===== src/rtl/ps2_rx_fifo.sv =====
// PS/2 device-to-host receiver: pin conditioning, frame deframing and checking,
// and a small receive FIFO popped by the keyboard bus wrapper.
module ps2_rx_fifo #(
    parameter int DEPTH_LOG2     = 3,
    parameter int FILTER_LEN     = 4,
    parameter int TIMEOUT_CYCLES = 5000
) (
    input  logic       clk_cpu,
    input  logic       reset,
    input  logic       ps2_clk,
    input  logic       ps2_data,
    input  logic       rdn,
    output logic [7:0] data,
    output logic       ready,
    output logic       overflow,
    output logic       frame_err
);

    localparam int DEPTH = 1 << DEPTH_LOG2;
    localparam int FW    = $clog2(FILTER_LEN + 1);
    localparam int TW    = $clog2(TIMEOUT_CYCLES + 1);

    typedef enum logic {
        IDLE,
        RECV
    } state_t;

    // Bit 0 carries the clock pin, bit 1 the data pin.
    logic [1:0]    sync1_q, sync2_q;
    logic [1:0]    filt_q, filt_d;
    logic [FW-1:0] fcnt_q [2];
    logic [FW-1:0] fcnt_d [2];
    logic          fall_q, fall_d;

    state_t        state_q, state_d;
    logic [3:0]    bitcnt_q, bitcnt_d;
    logic [8:0]    shift_q, shift_d;
    logic [TW-1:0] tmo_q, tmo_d;
    logic          err_q, err_d;
    logic          push;

    logic [7:0]            mem_q [DEPTH];
    logic [7:0]            mem_d [DEPTH];
    logic [DEPTH_LOG2-1:0] wptr_q, wptr_d;
    logic [DEPTH_LOG2-1:0] rptr_q, rptr_d;
    logic [DEPTH_LOG2:0]   count_q, count_d;
    logic                  ovf_q, ovf_d;
    logic                  pop, full, do_push;

    // A filtered pin only follows the synchronised pin after FILTER_LEN
    // consecutive disagreeing samples.
    always_comb begin
        for (int i = 0; i < 2; i++) begin
            filt_d[i] = filt_q[i];
            fcnt_d[i] = '0;
            if (sync2_q[i] != filt_q[i]) begin
                if (fcnt_q[i] == FW'(FILTER_LEN - 1)) begin
                    filt_d[i] = sync2_q[i];
                end else begin
                    fcnt_d[i] = fcnt_q[i] + FW'(1);
                end
            end
        end
        fall_d = filt_q[0] & ~filt_d[0];
    end

    always_comb begin
        state_d  = state_q;
        bitcnt_d = bitcnt_q;
        shift_d  = shift_q;
        tmo_d    = '0;
        err_d    = 1'b0;
        push     = 1'b0;
        unique case (state_q)
            IDLE: begin
                if (fall_q && !filt_q[1]) begin
                    state_d  = RECV;
                    bitcnt_d = 4'd1;
                end
            end
            RECV: begin
                if (fall_q) begin
                    if (bitcnt_q == 4'd10) begin
                        state_d  = IDLE;
                        bitcnt_d = 4'd0;
                        // shift_q holds data+parity; filt_q[1] is the stop bit.
                        if (^shift_q && filt_q[1]) begin
                            push = 1'b1;
                        end else begin
                            err_d = 1'b1;
                        end
                    end else begin
                        shift_d  = {filt_q[1], shift_q[8:1]};
                        bitcnt_d = bitcnt_q + 4'd1;
                    end
                end else if (tmo_q == TW'(TIMEOUT_CYCLES - 1)) begin
                    state_d  = IDLE;
                    bitcnt_d = 4'd0;
                    err_d    = 1'b1;
                end else begin
                    tmo_d = tmo_q + TW'(1);
                end
            end
            default: state_d = IDLE;
        endcase
    end

    always_comb begin
        pop     = !rdn && (count_q != '0);
        full    = count_q[DEPTH_LOG2];
        do_push = push && (!full || pop);
        mem_d   = mem_q;
        wptr_d  = wptr_q;
        rptr_d  = rptr_q;
        count_d = count_q;
        ovf_d   = ovf_q;
        if (do_push) begin
            mem_d[wptr_q] = shift_q[7:0];
            wptr_d        = wptr_q + 1'b1;
        end
        if (pop) begin
            rptr_d = rptr_q + 1'b1;
        end
        if (do_push && !pop) begin
            count_d = count_q + 1'b1;
        end else if (pop && !do_push) begin
            count_d = count_q - 1'b1;
        end
        if (pop) begin
            ovf_d = 1'b0;
        end else if (push && full) begin
            ovf_d = 1'b1;
        end
    end

    always_ff @(posedge clk_cpu) begin
        if (reset) begin
            sync1_q  <= 2'b11;
            sync2_q  <= 2'b11;
            filt_q   <= 2'b11;
            fcnt_q   <= '{default: '0};
            fall_q   <= 1'b0;
            state_q  <= IDLE;
            bitcnt_q <= 4'd0;
            shift_q  <= '0;
            tmo_q    <= '0;
            err_q    <= 1'b0;
            mem_q    <= '{default: '0};
            wptr_q   <= '0;
            rptr_q   <= '0;
            count_q  <= '0;
            ovf_q    <= 1'b0;
        end else begin
            sync1_q  <= {ps2_data, ps2_clk};
            sync2_q  <= sync1_q;
            filt_q   <= filt_d;
            fcnt_q   <= fcnt_d;
            fall_q   <= fall_d;
            state_q  <= state_d;
            bitcnt_q <= bitcnt_d;
            shift_q  <= shift_d;
            tmo_q    <= tmo_d;
            err_q    <= err_d;
            mem_q    <= mem_d;
            wptr_q   <= wptr_d;
            rptr_q   <= rptr_d;
            count_q  <= count_d;
            ovf_q    <= ovf_d;
        end
    end

    assign ready     = (count_q != '0);
    assign data      = ready ? mem_q[rptr_q] : 8'h00;
    assign overflow  = ovf_q;
    assign frame_err = err_q;

endmodule


===== config.mk =====
export PLATFORM = ihp-sg13g2
export DESIGN_NAME = ps2_rx_fifo
export DESIGN_NICKNAME = d
export VERILOG_FILES = /design/src/rtl/ps2_rx_fifo.sv
export SDC_FILE = /design/constraint.sdc
export NUM_CORES = 1
export LEC_CHECK = 0
export ABC_AREA = 1
export BUFFER_PORTS_ARGS = -buffer_cell sg13g2_buf_4
export CORE_ASPECT_RATIO = 1.2
export CORE_UTILIZATION = 25
export CTS_BUF_LIST = sg13g2_buf_8
export CTS_CLUSTER_SIZE = 7
export DETAILED_ROUTE_END_ITERATION = 8
export PLACE_DENSITY = 0.42
export SETUP_SLACK_MARGIN = 0.1
export SLEW_MARGIN = 20
export SYNTH_ARGS = -nofsm -noshare
export SYNTH_HDL_FRONTEND = slang
export SYNTH_SLANG_ARGS = --single-unit

===== constraint.sdc =====
create_clock -name clk_cpu -period 1.9 [get_ports clk_cpu]
set_input_delay 0.38 -clock clk_cpu [delete_from_list [all_inputs] [get_ports clk_cpu]]
set_output_delay 0.38 -clock clk_cpu [all_outputs]
set_load 0.02 [all_outputs]

==> results of run 1 <==
area by class of cell:
cell class | instances | area share (%)
flip-flops and latches | 116 | 44.6
multi-input cells | 409 | 29.8
clock buffers | 49 | 9.06
tie cells | 116 | 6.60
repair buffers | 81 | 6.26
inverters | 69 | 3.17
clock inverters | 12 | 0.512
cells in the mapped netlist:
library cell / number / area share, %
buf_4: 2 / 0.28
nor2b_2: 1 / 0.12
nor3_2: 4 / 0.64
xnor2_1: 5 / 0.71
buf_2: 4 / 0.35
a21oi_1: 95 / 8.4
nor3_1: 24 / 2.1
nor2_1: 34 / 2.4
buf_8: 7 / 1.6
tiehi: 1 / 0.071
nor4_1: 4 / 0.42
inv_2: 5 / 0.35
inv_4: 2 / 0.21
nand3_1: 42 / 3.7
inv_1: 62 / 3.3
buf_1: 23 / 1.6
nand2_2: 4 / 0.42
a22oi_1: 12 / 1.3
nor2_2: 3 / 0.32
or2_1: 1 / 0.088
nand3b_1: 2 / 0.25
nand2_1: 33 / 2.3
nand2b_1: 37 / 3.3
dfrbpq_1: 116 / 55
nand4_1: 3 / 0.32
nand2b_2: 1 / 0.14
o21ai_1: 84 / 7.4
xor2_1: 1 / 0.14
nor2b_1: 5 / 0.44
and3_1: 10 / 1.2
a21oi_2: 4 / 0.57
path summary, 6_finish.rpt:
path / depth (start not counted) / startpoint / slack, ns / end
max reg2reg: 16 / shift_q[4] / 0.27 / count_q[2]
min: 2 / ps2_clk / 0.23 / sync1_q[0]
max: 7 / rptr_q[1] / 0.27 / data[5]
min reg2reg: 1 / fcnt_q[3] / 0.26 / fcnt_q[3]
repair_timing:
item / CTS / global route
setup endpoints to repair: 5 / 74
setup buffers: 0 / 5
pin swaps: 0 / 1
gates resized for setup: 3 / 31
metrics by stage:
step | instance area, µm² | worst slack (ns)
3_5_place_dp | 11400 | 0.106
5_1_grt | 12800 | 0.0611
3_3_place_gp | 11400 | 0.140
6_report | 12800 | 0.268
2_1_floorplan | 11100 | 0.357
4_1_cts | 12600 | 0.104
power breakdown:
part	internal [mW]	switching [mW]
Clock	1.90	0.885
Combinational	0.222	0.391
Sequential	3.35	0.0295
Total	5.47	1.31
critical path: cells and delay by family, from the launching register on:
family	cells	cell delay [ns]
and+or+nand+nor	3	0.35
buffers and inverters	4	0.40
DFF	1	0.21
placed cells by master, fill, tap and decap left out, types with 2 or more instances in the layout:
master | synthesis | routed
nand3_1 | 42 | 42
dfrbpq_1 | 116 | 113
a22oi_1 | 12 | 12
xnor2_1 | 5 | 5
nor3_1 | 24 | 23
nor2b_1 | 5 | 5
nor4_1 | 4 | 3
tiehi | 1 | 116
nand3b_1 | 2 | 2
and3_1 | 10 | 10
nor2_2 | 3 | 4
a21oi_1 | 95 | 95
buf_2 | 4 | 14
o21ai_1 | 84 | 84
inv_1 | 62 | 71
inv_4 | 2 | 3
nand2_1 | 33 | 31
buf_8 | 7 | 51
buf_4 | 2 | 21
buf_1 | 23 | 44
nor2_1 | 34 | 33
nand4_1 | 3 | 3
nand2b_1 | 37 | 37
nor3_2 | 4 | 5
dfrbpq_2 | 0 | 3
a21oi_2 | 4 | 4
nand2_2 | 4 | 6
inv_2 | 5 | 7
layer usage:
layer,wire [µm],track usage (%),up-vias
Metal4,104,0,2
Metal2,10700,11.9,2037
Metal3,9210,8.45,32
Metal1,-,-,2556
Metal5,8,0,-
kinds of logic after synthesis:
group / after synthesis / share of synthesized area [%]
compound gates: 195 / 17.7
xor+xnor: 6 / 0.849
buf+inv: 105 / 7.73
flops: 116 / 55.4
other cells: 1 / 0.0708
simple gates: 208 / 18.3
registers in the layout, indices dropped and copies added, names as in the netlist:
| register | cells |
|---|---|
| rptr_q | 3 |
| fcnt_q | 6 |
| fall_q | 1 |
| count_q | 4 |
| state_q | 1 |
| shift_q | 9 |
| frame_err | 1 |
| sync2_q | 2 |
| tmo_q | 13 |
| mem_q | 64 |
| wptr_q | 3 |
| filt_q | 2 |
| bitcnt_q | 4 |
| overflow | 1 |
| sync1_q | 2 |
==> flow_summary_export.csv, run 1 <==
group,metric,value,unit
status,status,"finished, violations left",
status,violations,"max-fanout violations",
cts,cts_buffers,49,
cells_and_area,fin_util,31.6,%
die,taps,0,
die,row_count,58,
critical_path,crit_arrival,1.25,ns
cells_and_area,drive_gt1_share,14.2,%
global_routing,grt_pass1_vias,4921,
placed_design,dp_cells,786,
cells_and_area,multi_input_area,3800,µm²
die,io_pins,16,
sta,hold_ws,0.235,ns
sta,slew_headroom,88.0,%
cts,cts_root_buf,"buf_8",
cts,cts_buffer_depth,3,
die,start_util,25.4,%
critical_path,critPathMaxFanout,8,
critical_path,slowest_delay,0.21,ns
sta,tightest_slew,0.301,ns
placed_design,place_hpwl,14800,µm
cells_and_area,seq_area,5690,µm²
detailed_routing,ant_nets,0,
die,die_w,220,µm
sta,slew_viol_final,0,
die,die_y,257,µm
detailed_routing,routed_wl,20000,µm
yosys,synth_cells,631,
sta,rsz0062_at_grt,"yes",
power_and_ir_drop,ir_drop,6.45,mV
global_routing,overflow,0,
cells_and_area,fillerInstances,2758,
sta,tns,0,ns
yosys,ys_types,31,
sta,achievable-frequency,613,MHz
power_and_ir_drop,p_leak,1770,nW
detailed_routing,dr.pass1.iters,4,
placed_design,portBuffers,15,
yosys,syn_area_per_cell,16.3,µm²
detailed_routing,drc,0,
yosys,yosysWarningCount,1,
power_and_ir_drop,power.total,6.78,mW
global_routing,grt_usage,5.01,%
cts,cts_tree,"done",
worst_hold_path,hold_path.class,"input pin to flip-flop",
critical_path,crit_type,"flip-flop to primary output",
detailed_routing,wl_per_cell,23.4,µm
die,fp.dieArea,56500,µm²
cells_and_area,diodes,0,
die,coreArea,40400,µm²
sta,setup_violations,0,
placed_design,place.gp.congestion,0.454,
cts,insertion_delay,0.30,ns
critical_path,cp-end-kind,"primary output",
global_routing,grt_max_degree,17,
detailed_routing,dr_total_vias,4627,
cts,cts-htree-levels,5,
detailed_routing,vias_per_cell,5.43,
global_routing,grt_pass1_wl,31900,µm
sta,period_minus_slack,1.63,ns
critical_path,cpMaxStageDelayCell,"dfrbpq_1",
cts,clk_pin_slew,0.02,ns
yosys,ys_ff_latch,116,
cells_and_area,area_growth,24.4,%
critical_path,cp-start-kind,"flip-flop",
critical_path,required,1.52,ns
yosys,ys_seq_area_share,55.4,%
global_routing,antenna_found_initial,0,
sta,fanout_violations,1,
cells_and_area,final_nets,847,
yosys,syn_area,10300,µm²
run,max_cap_violations,0,
cts,ctsHoldBuffers,0,
sta,fin_crit_sh,85.9,%
sta,finClkSkew,0.00931,ns
power_and_ir_drop,power_density,532,nW/µm²
sta,hold_viol_final,0,
cts,cts_sinks,116,
critical_path,path_cells,"inv_4 -> buf_4 -> buf_1 -> nand3_1 -> nand3_1 -> and3_1 -> buf_4",
cells_and_area,stdcell_count,852,
detailed_routing,drtIter0Drc,129,
Power figures use the tool's default switching activity.
==> run 2, diff against run 1 <==
==> constraint.sdc (replaced) <==
create_clock -name clk_cpu -period 1.85 [get_ports clk_cpu]
set_input_delay 0.37 -clock clk_cpu [delete_from_list [all_inputs] [get_ports clk_cpu]]
set_output_delay 0.37 -clock clk_cpu [all_outputs]
set_load 0.02 [all_outputs]
==> run 2 against run 1 <==
The flow still finishes with violations (max-fanout violations). Highest routed layer is now Metal4. Cell count increased by 0.70%. Register-to-register slack got worse by 0.03 ns. Total power increased by 2.5%. First-iteration DRC count decreased by 9.3%. Die area unchanged. Sequential power increased by 3%. Combinational power about the same. Clock power increased by 3%. Global-route usage decreased by 0.077 points. Clock skew decreased by 0.0028 ns. Wire length decreased by 0.37%. Design area increased by 0.60%. Largest power group unchanged.
==> flow_summary_export.csv, run 2 (synthesis results as in run 1) <==
group,metric,value,unit
status,status,"finished, violations left",
status,violations,"max-fanout violations",
sta,achievable-frequency,611,MHz
critical_path,cp-start-kind,"flip-flop",
sta,slew_viol_final,0,
sta,hold_viol_final,0,
die,fp.dieArea,56500,µm²
critical_path,crit_type,"flip-flop to primary output",
cts,clk_pin_slew,0.02,ns
detailed_routing,drtIter0Drc,117,
cells_and_area,top_regs,"mem_q (64), tmo_q (13), shift_q (9)",
global_routing,grt_max_degree,17,
placed_design,portBuffers,15,
cts,cts_tree,"done",
cells_and_area,area_growth,25.1,%
sta,slew_headroom,89.1,%
cells_and_area,layout_common_cells,"116 x tiehi, 112 x dfrbpq_1, 94 x a21oi_1",
cells_and_area,layout_commonest_cell,"tiehi",
global_routing,grtUsagemetal4,0,%
global_routing,grt_usage,4.93,%
power_and_ir_drop,p_leak,1770,nW
cells_and_area,fin_util,31.8,%
cells_and_area,diodes,0,
sta,setup_violations,0,
cts,insertion_delay,0.30,ns
die,coreArea,40400,µm²
global_routing,antenna_found_initial,0,
cts,cts_buffer_depth,3,
global_routing,grt_pass1_wl,31400,µm
detailed_routing,dr.pass1.iters,4,
cells_and_area,top_register,"mem_q",
sta,tns,0,ns
die,taps,0,
global_routing,grt_busiest_layer,"Metal2",
power_and_ir_drop,power_density,542,nW/µm²
global_routing,use_metal3,7.98,%
die,row_count,58,
die,io_pins,16,
sta,period_minus_slack,1.64,ns
cts,cts_sinks,116,
sta,finClkSkew,0.00654,ns
placed_design,dp_cells,788,
sta,tightest_slew,0.272,ns
cts,cts-htree-levels,5,
cells_and_area,final_nets,853,
detailed_routing,routed_wl,19900,µm
sta,rsz0062_at_grt,"yes",
sta,hold_ws,0.227,ns
cts,cts_root_buf,"buf_8",
detailed_routing,wl_per_cell,23.2,µm
cells_and_area,stdcell_count,858,
cells_and_area,drive_gt1_share,14.5,%
critical_path,critPathMaxFanout,8,
global_routing,overflow,0,
cts,cts_buffers,49,
die,start_util,25.4,%
critical_path,required,1.48,ns
power_and_ir_drop,ir_drop,15.6,mV
die,die_y,257,µm
die,die_w,220,µm
run,max_cap_violations,0,
cells_and_area,largest_reg_flops,64,
detailed_routing,ant_nets,0,
critical_path,cp-end-kind,"primary output",
global_routing,grt_pass1_vias,4822,
detailed_routing,drc,0,
detailed_routing,vias_per_cell,5.36,
placed_design,place.gp.congestion,0.456,
global_routing,grt_use_metal2,12.2,%
sta,fin_crit_sh,88.4,%
worst_hold_path,hold_path.class,"input pin to flip-flop",
sta,fanout_violations,1,
detailed_routing,dr_total_vias,4597,
placed_design,place_hpwl,14900,µm
cts,ctsHoldBuffers,0,
critical_path,crit_arrival,1.27,ns
[run 2: changes by cell type in the layout (fill, tap and decap cells not counted), sizes merged]
cell	before	now
buf	130	136
[run 2: routing by layer]
metal,wire [µm],part of all wire [%]
Metal5,0,0
Metal4,201,1.0
Metal3,8930,45
Metal2,10800,54
[run 2: cell type report]
| cell class | count | area, µm² |
|---|---|---|
| Tie cell | 116 | 842 |
| Multi-Input combinational cell | 409 | 3800 |
| Sequential cell | 116 | 5690 |
| Fill cell | 2755 | 27600 |
| Clock inverter | 12 | 65.3 |
| Inverter | 69 | 399 |
| Clock buffer | 49 | 1160 |
| Timing Repair Buffer | 87 | 876 |
[run 2: final timing paths]
kind                    from          end  slack (ns)  depth (start not counted)
setup / recovery   rptr_q[0]      data[5]        0.21                          7
hold / removal         reset  bitcnt_q[2]        0.23                          2
setup reg to reg  shift_q[5]     mem_q[4]        0.24                         18
hold reg to reg    fcnt_q[3]    fcnt_q[3]        0.26                          1
[run 2: power breakdown]
part	internal, mW	switching, mW	total, mW
registers	3.44	0.0315	3.47
clock network	1.95	0.910	2.86
logic	0.232	0.384	0.615
total	5.62	1.32	6.95
[run 2: worst max-delay path, cell delays in order (launching register included)]
cell      delay (ns)
dfrbpq_2        0.23
inv_1           0.05
buf_1           0.15
nand2b_1        0.07
nand3_1         0.12
nand3_1         0.08
and3_1          0.14
buf_4           0.11
[run 2: repair_timing]
item,CTS,global route
hold endpoints to repair,0,0
gates resized for setup,5,20
endpoints found under the setup margin,8,72
pin swaps,0,5
setup buffers,0,9
[run 2: per-stage QoR]
stage	power, mW	setup WS (ns)	cell area [µm²]
global route	7.24	0.0610	12800
finish	6.95	0.215	12800
floorplan	3.86	0.307	11100
detailed placement	4.10	0.109	11400
CTS	7.00	0.0894	12700
global placement	4.11	0.119	11400
==> run 3, diff against run 2 <==
--- a/config.mk
+++ b/config.mk
@@ -6,7 +6,7 @@
 export NUM_CORES = 1
 export LEC_CHECK = 0
 export ABC_AREA = 1
-export BUFFER_PORTS_ARGS = -buffer_cell sg13g2_buf_4
+export BUFFER_PORTS_ARGS = -buffer_cell sg13g2_buf_2
 export CORE_ASPECT_RATIO = 1.2
 export CORE_UTILIZATION = 25
 export CTS_BUF_LIST = sg13g2_buf_8
==> run 3 against run 2 <==
The run still ends with max-fanout violations unresolved. Sequential share of layout area is 0.050 points higher. Design area fell by 0.11%. First-iteration DRC count up 23%. Combinational power rose by 3%. Wire length is 1.0% higher. Critical path depth up 1. Critical path type unchanged. Highest routed layer unchanged.
==> flow_summary_export.csv, run 3 (synthesis results as in run 1) <==
group,metric,value,unit
power_and_ir_drop,p_leak,1780,nW
sta,setup_violations,0,
cells_and_area,top_regs,"mem_q (64), tmo_q (13), shift_q (9)",
run,max_cap_violations,0,
critical_path,cp-end-kind,"primary output",
cells_and_area,final_nets,856,
die,fp.dieArea,56500,µm²
cts,cts_sinks,116,
cells_and_area,layout_commonest_cell,"tiehi",
cts,cts_buffer_depth,3,
critical_path,r2r_end,"mem_q[48]",
sta,hold_viol_final,0,
cts,cts-htree-levels,5,
placed_design,placed_area,11300,µm²
critical_path,crit_arrival,1.26,ns
die,row_count,58,
global_routing,grt_max_degree,17,
sta,tightest_slew,0.234,ns
global_routing,antenna_found_initial,0,
detailed_routing,route.metal3.wl,9330,µm
cts,cts_tree,"done",
cells_and_area,top_register,"mem_q",
worst_hold_path,hold_path.class,"input pin to flip-flop",
cells_and_area,area_growth,25.0,%
cells_and_area,fin_area,12800,µm²
placed_design,place_hpwl,14800,µm
cells_and_area,largest_reg_flops,64,
sta,fanout_violations,1,
cts,cts_root_buf,"buf_8",
die,start_util,25.4,%
die,die_w,220,µm
global_routing,grt_pass1_wl,31700,µm
detailed_routing,wl_metal2,10500,µm
detailed_routing,drc,0,
detailed_routing,wl_metal4,249,µm
sta,tns,0,ns
sta,slew_viol_final,0,
sta,slew_headroom,90.7,%
die,io_pins,16,
sta,hold_ws,0.226,ns
sta,finClkSkew,0.00471,ns
power_and_ir_drop,ir_drop,11.7,mV
detailed_routing,vias_per_cell,5.38,
detailed_routing,drtIter0Drc,144,
power_and_ir_drop,power_density,544,nW/µm²
placed_design,place.gp.congestion,0.454,
sta,achievable-frequency,615,MHz
detailed_routing,routed_wl,20100,µm
sta,period_minus_slack,1.63,ns
critical_path,r2r_slack,0.24,ns
status,status,"finished, violations left",
sta,rsz0062_at_grt,"no",
die,coreArea,40400,µm²
detailed_routing,dr.pass1.iters,4,
worst_hold_path,hold_depth,2,
detailed_routing,dr_total_vias,4633,
status,violations,"max-fanout violations",
detailed_routing,top_layer_used,"Metal4",
detailed_routing,ant_nets,0,
critical_path,crit_type,"flip-flop to primary output",
cells_and_area,drive_gt1_share,14.8,%
sta,fin_crit_sh,87.9,%
cells_and_area,layout_common_cells,"116 x tiehi, 112 x dfrbpq_1, 95 x a21oi_1",
worst_hold_path,hold-path-endpoint,"sync1_q[1]",
critical_path,worst_r2r_path_depth,16,
cells_and_area,diodes,0,
critical_path,critPathMaxFanout,8,
cts,cts_buffers,49,
die,taps,0,
cts,clk_pin_slew,0.02,ns
detailed_routing,wl_per_cell,23.4,µm
critical_path,cp-start-kind,"flip-flop",
global_routing,grt_usage,5.00,%
worst_hold_path,hold_start,"ps2_data",
die,die_y,257,µm
critical_path,required,1.48,ns
global_routing,overflow,0,
placed_design,portBuffers,15,
cts,insertion_delay,0.30,ns
global_routing,grt_pass1_vias,4915,
critical_path,r2r-start,"shift_q[5]",
run 3: layer usage:
layer / vias up / GRT usage [%]
Metal1: 2576 / -
Metal2: 2025 / 11.7
Metal3: 32 / 8.57
Metal4: 0 / 0
Metal5: - / 0
run 3: critical path, stage by stage (launching register included):
cell	delay [ns]
dfrbpq_2	0.25
inv_2	0.08
buf_4	0.11
buf_1	0.09
nand2b_1	0.04
nand3_1	0.10
nand3_1	0.07
and3_1	0.12
buf_2	0.10
run 3: area by class of cell:
| class | instances | area [µm²] |
|---|---|---|
| Multi-Input combinational cell | 409 | 3820 |
| Clock inverter | 12 | 65.3 |
| Inverter | 69 | 405 |
| Clock buffer | 49 | 1160 |
| Fill cell | 2720 | 27600 |
| Sequential cell | 116 | 5690 |
| Tie cell | 116 | 842 |
| Timing Repair Buffer | 90 | 840 |
run 3: per-stage QoR:
step                      worst slack [ns]  utilization, %  total power, mW  std cells
after CTS                            0.100            31.2             7.01        849
after global routing                0.0865            31.7             7.27        861
final                                0.223            31.7             6.98        861
after global placement              0.0606            28.0             4.10        786
after floorplan                      0.307               -             3.86        746
after detailed placement            0.0238            28.0             4.10        786
run 3: worst max path at each step:
stage	slack [ns]	end	cells past startpoint	from
after global placement	0.06	mem_q[27]	13	shift_q[4]
final	0.22	data[3]	8	rptr_q[0]
after CTS	0.10	mem_q[31]	14	shift_q[4]
after detailed placement	0.02	mem_q[27]	13	shift_q[4]
after floorplan	0.31	mem_q[29]	15	shift_q[5]
after global routing	0.09	mem_q[14]	16	shift_q[4]
run 3: what timing repair did:
action / in CTS / in global routing
setup endpoints to repair: 33 / 75
pin swaps: 0 / 8
hold buffers: 0 / 0
gates resized for setup: 8 / 30
setup buffers: 2 / 12
run 3: report_power, final:
group	switching [mW]	internal (mW)
clock network	0.914	1.95
logic	0.400	0.233
registers	0.0355	3.44
total	1.35	5.63
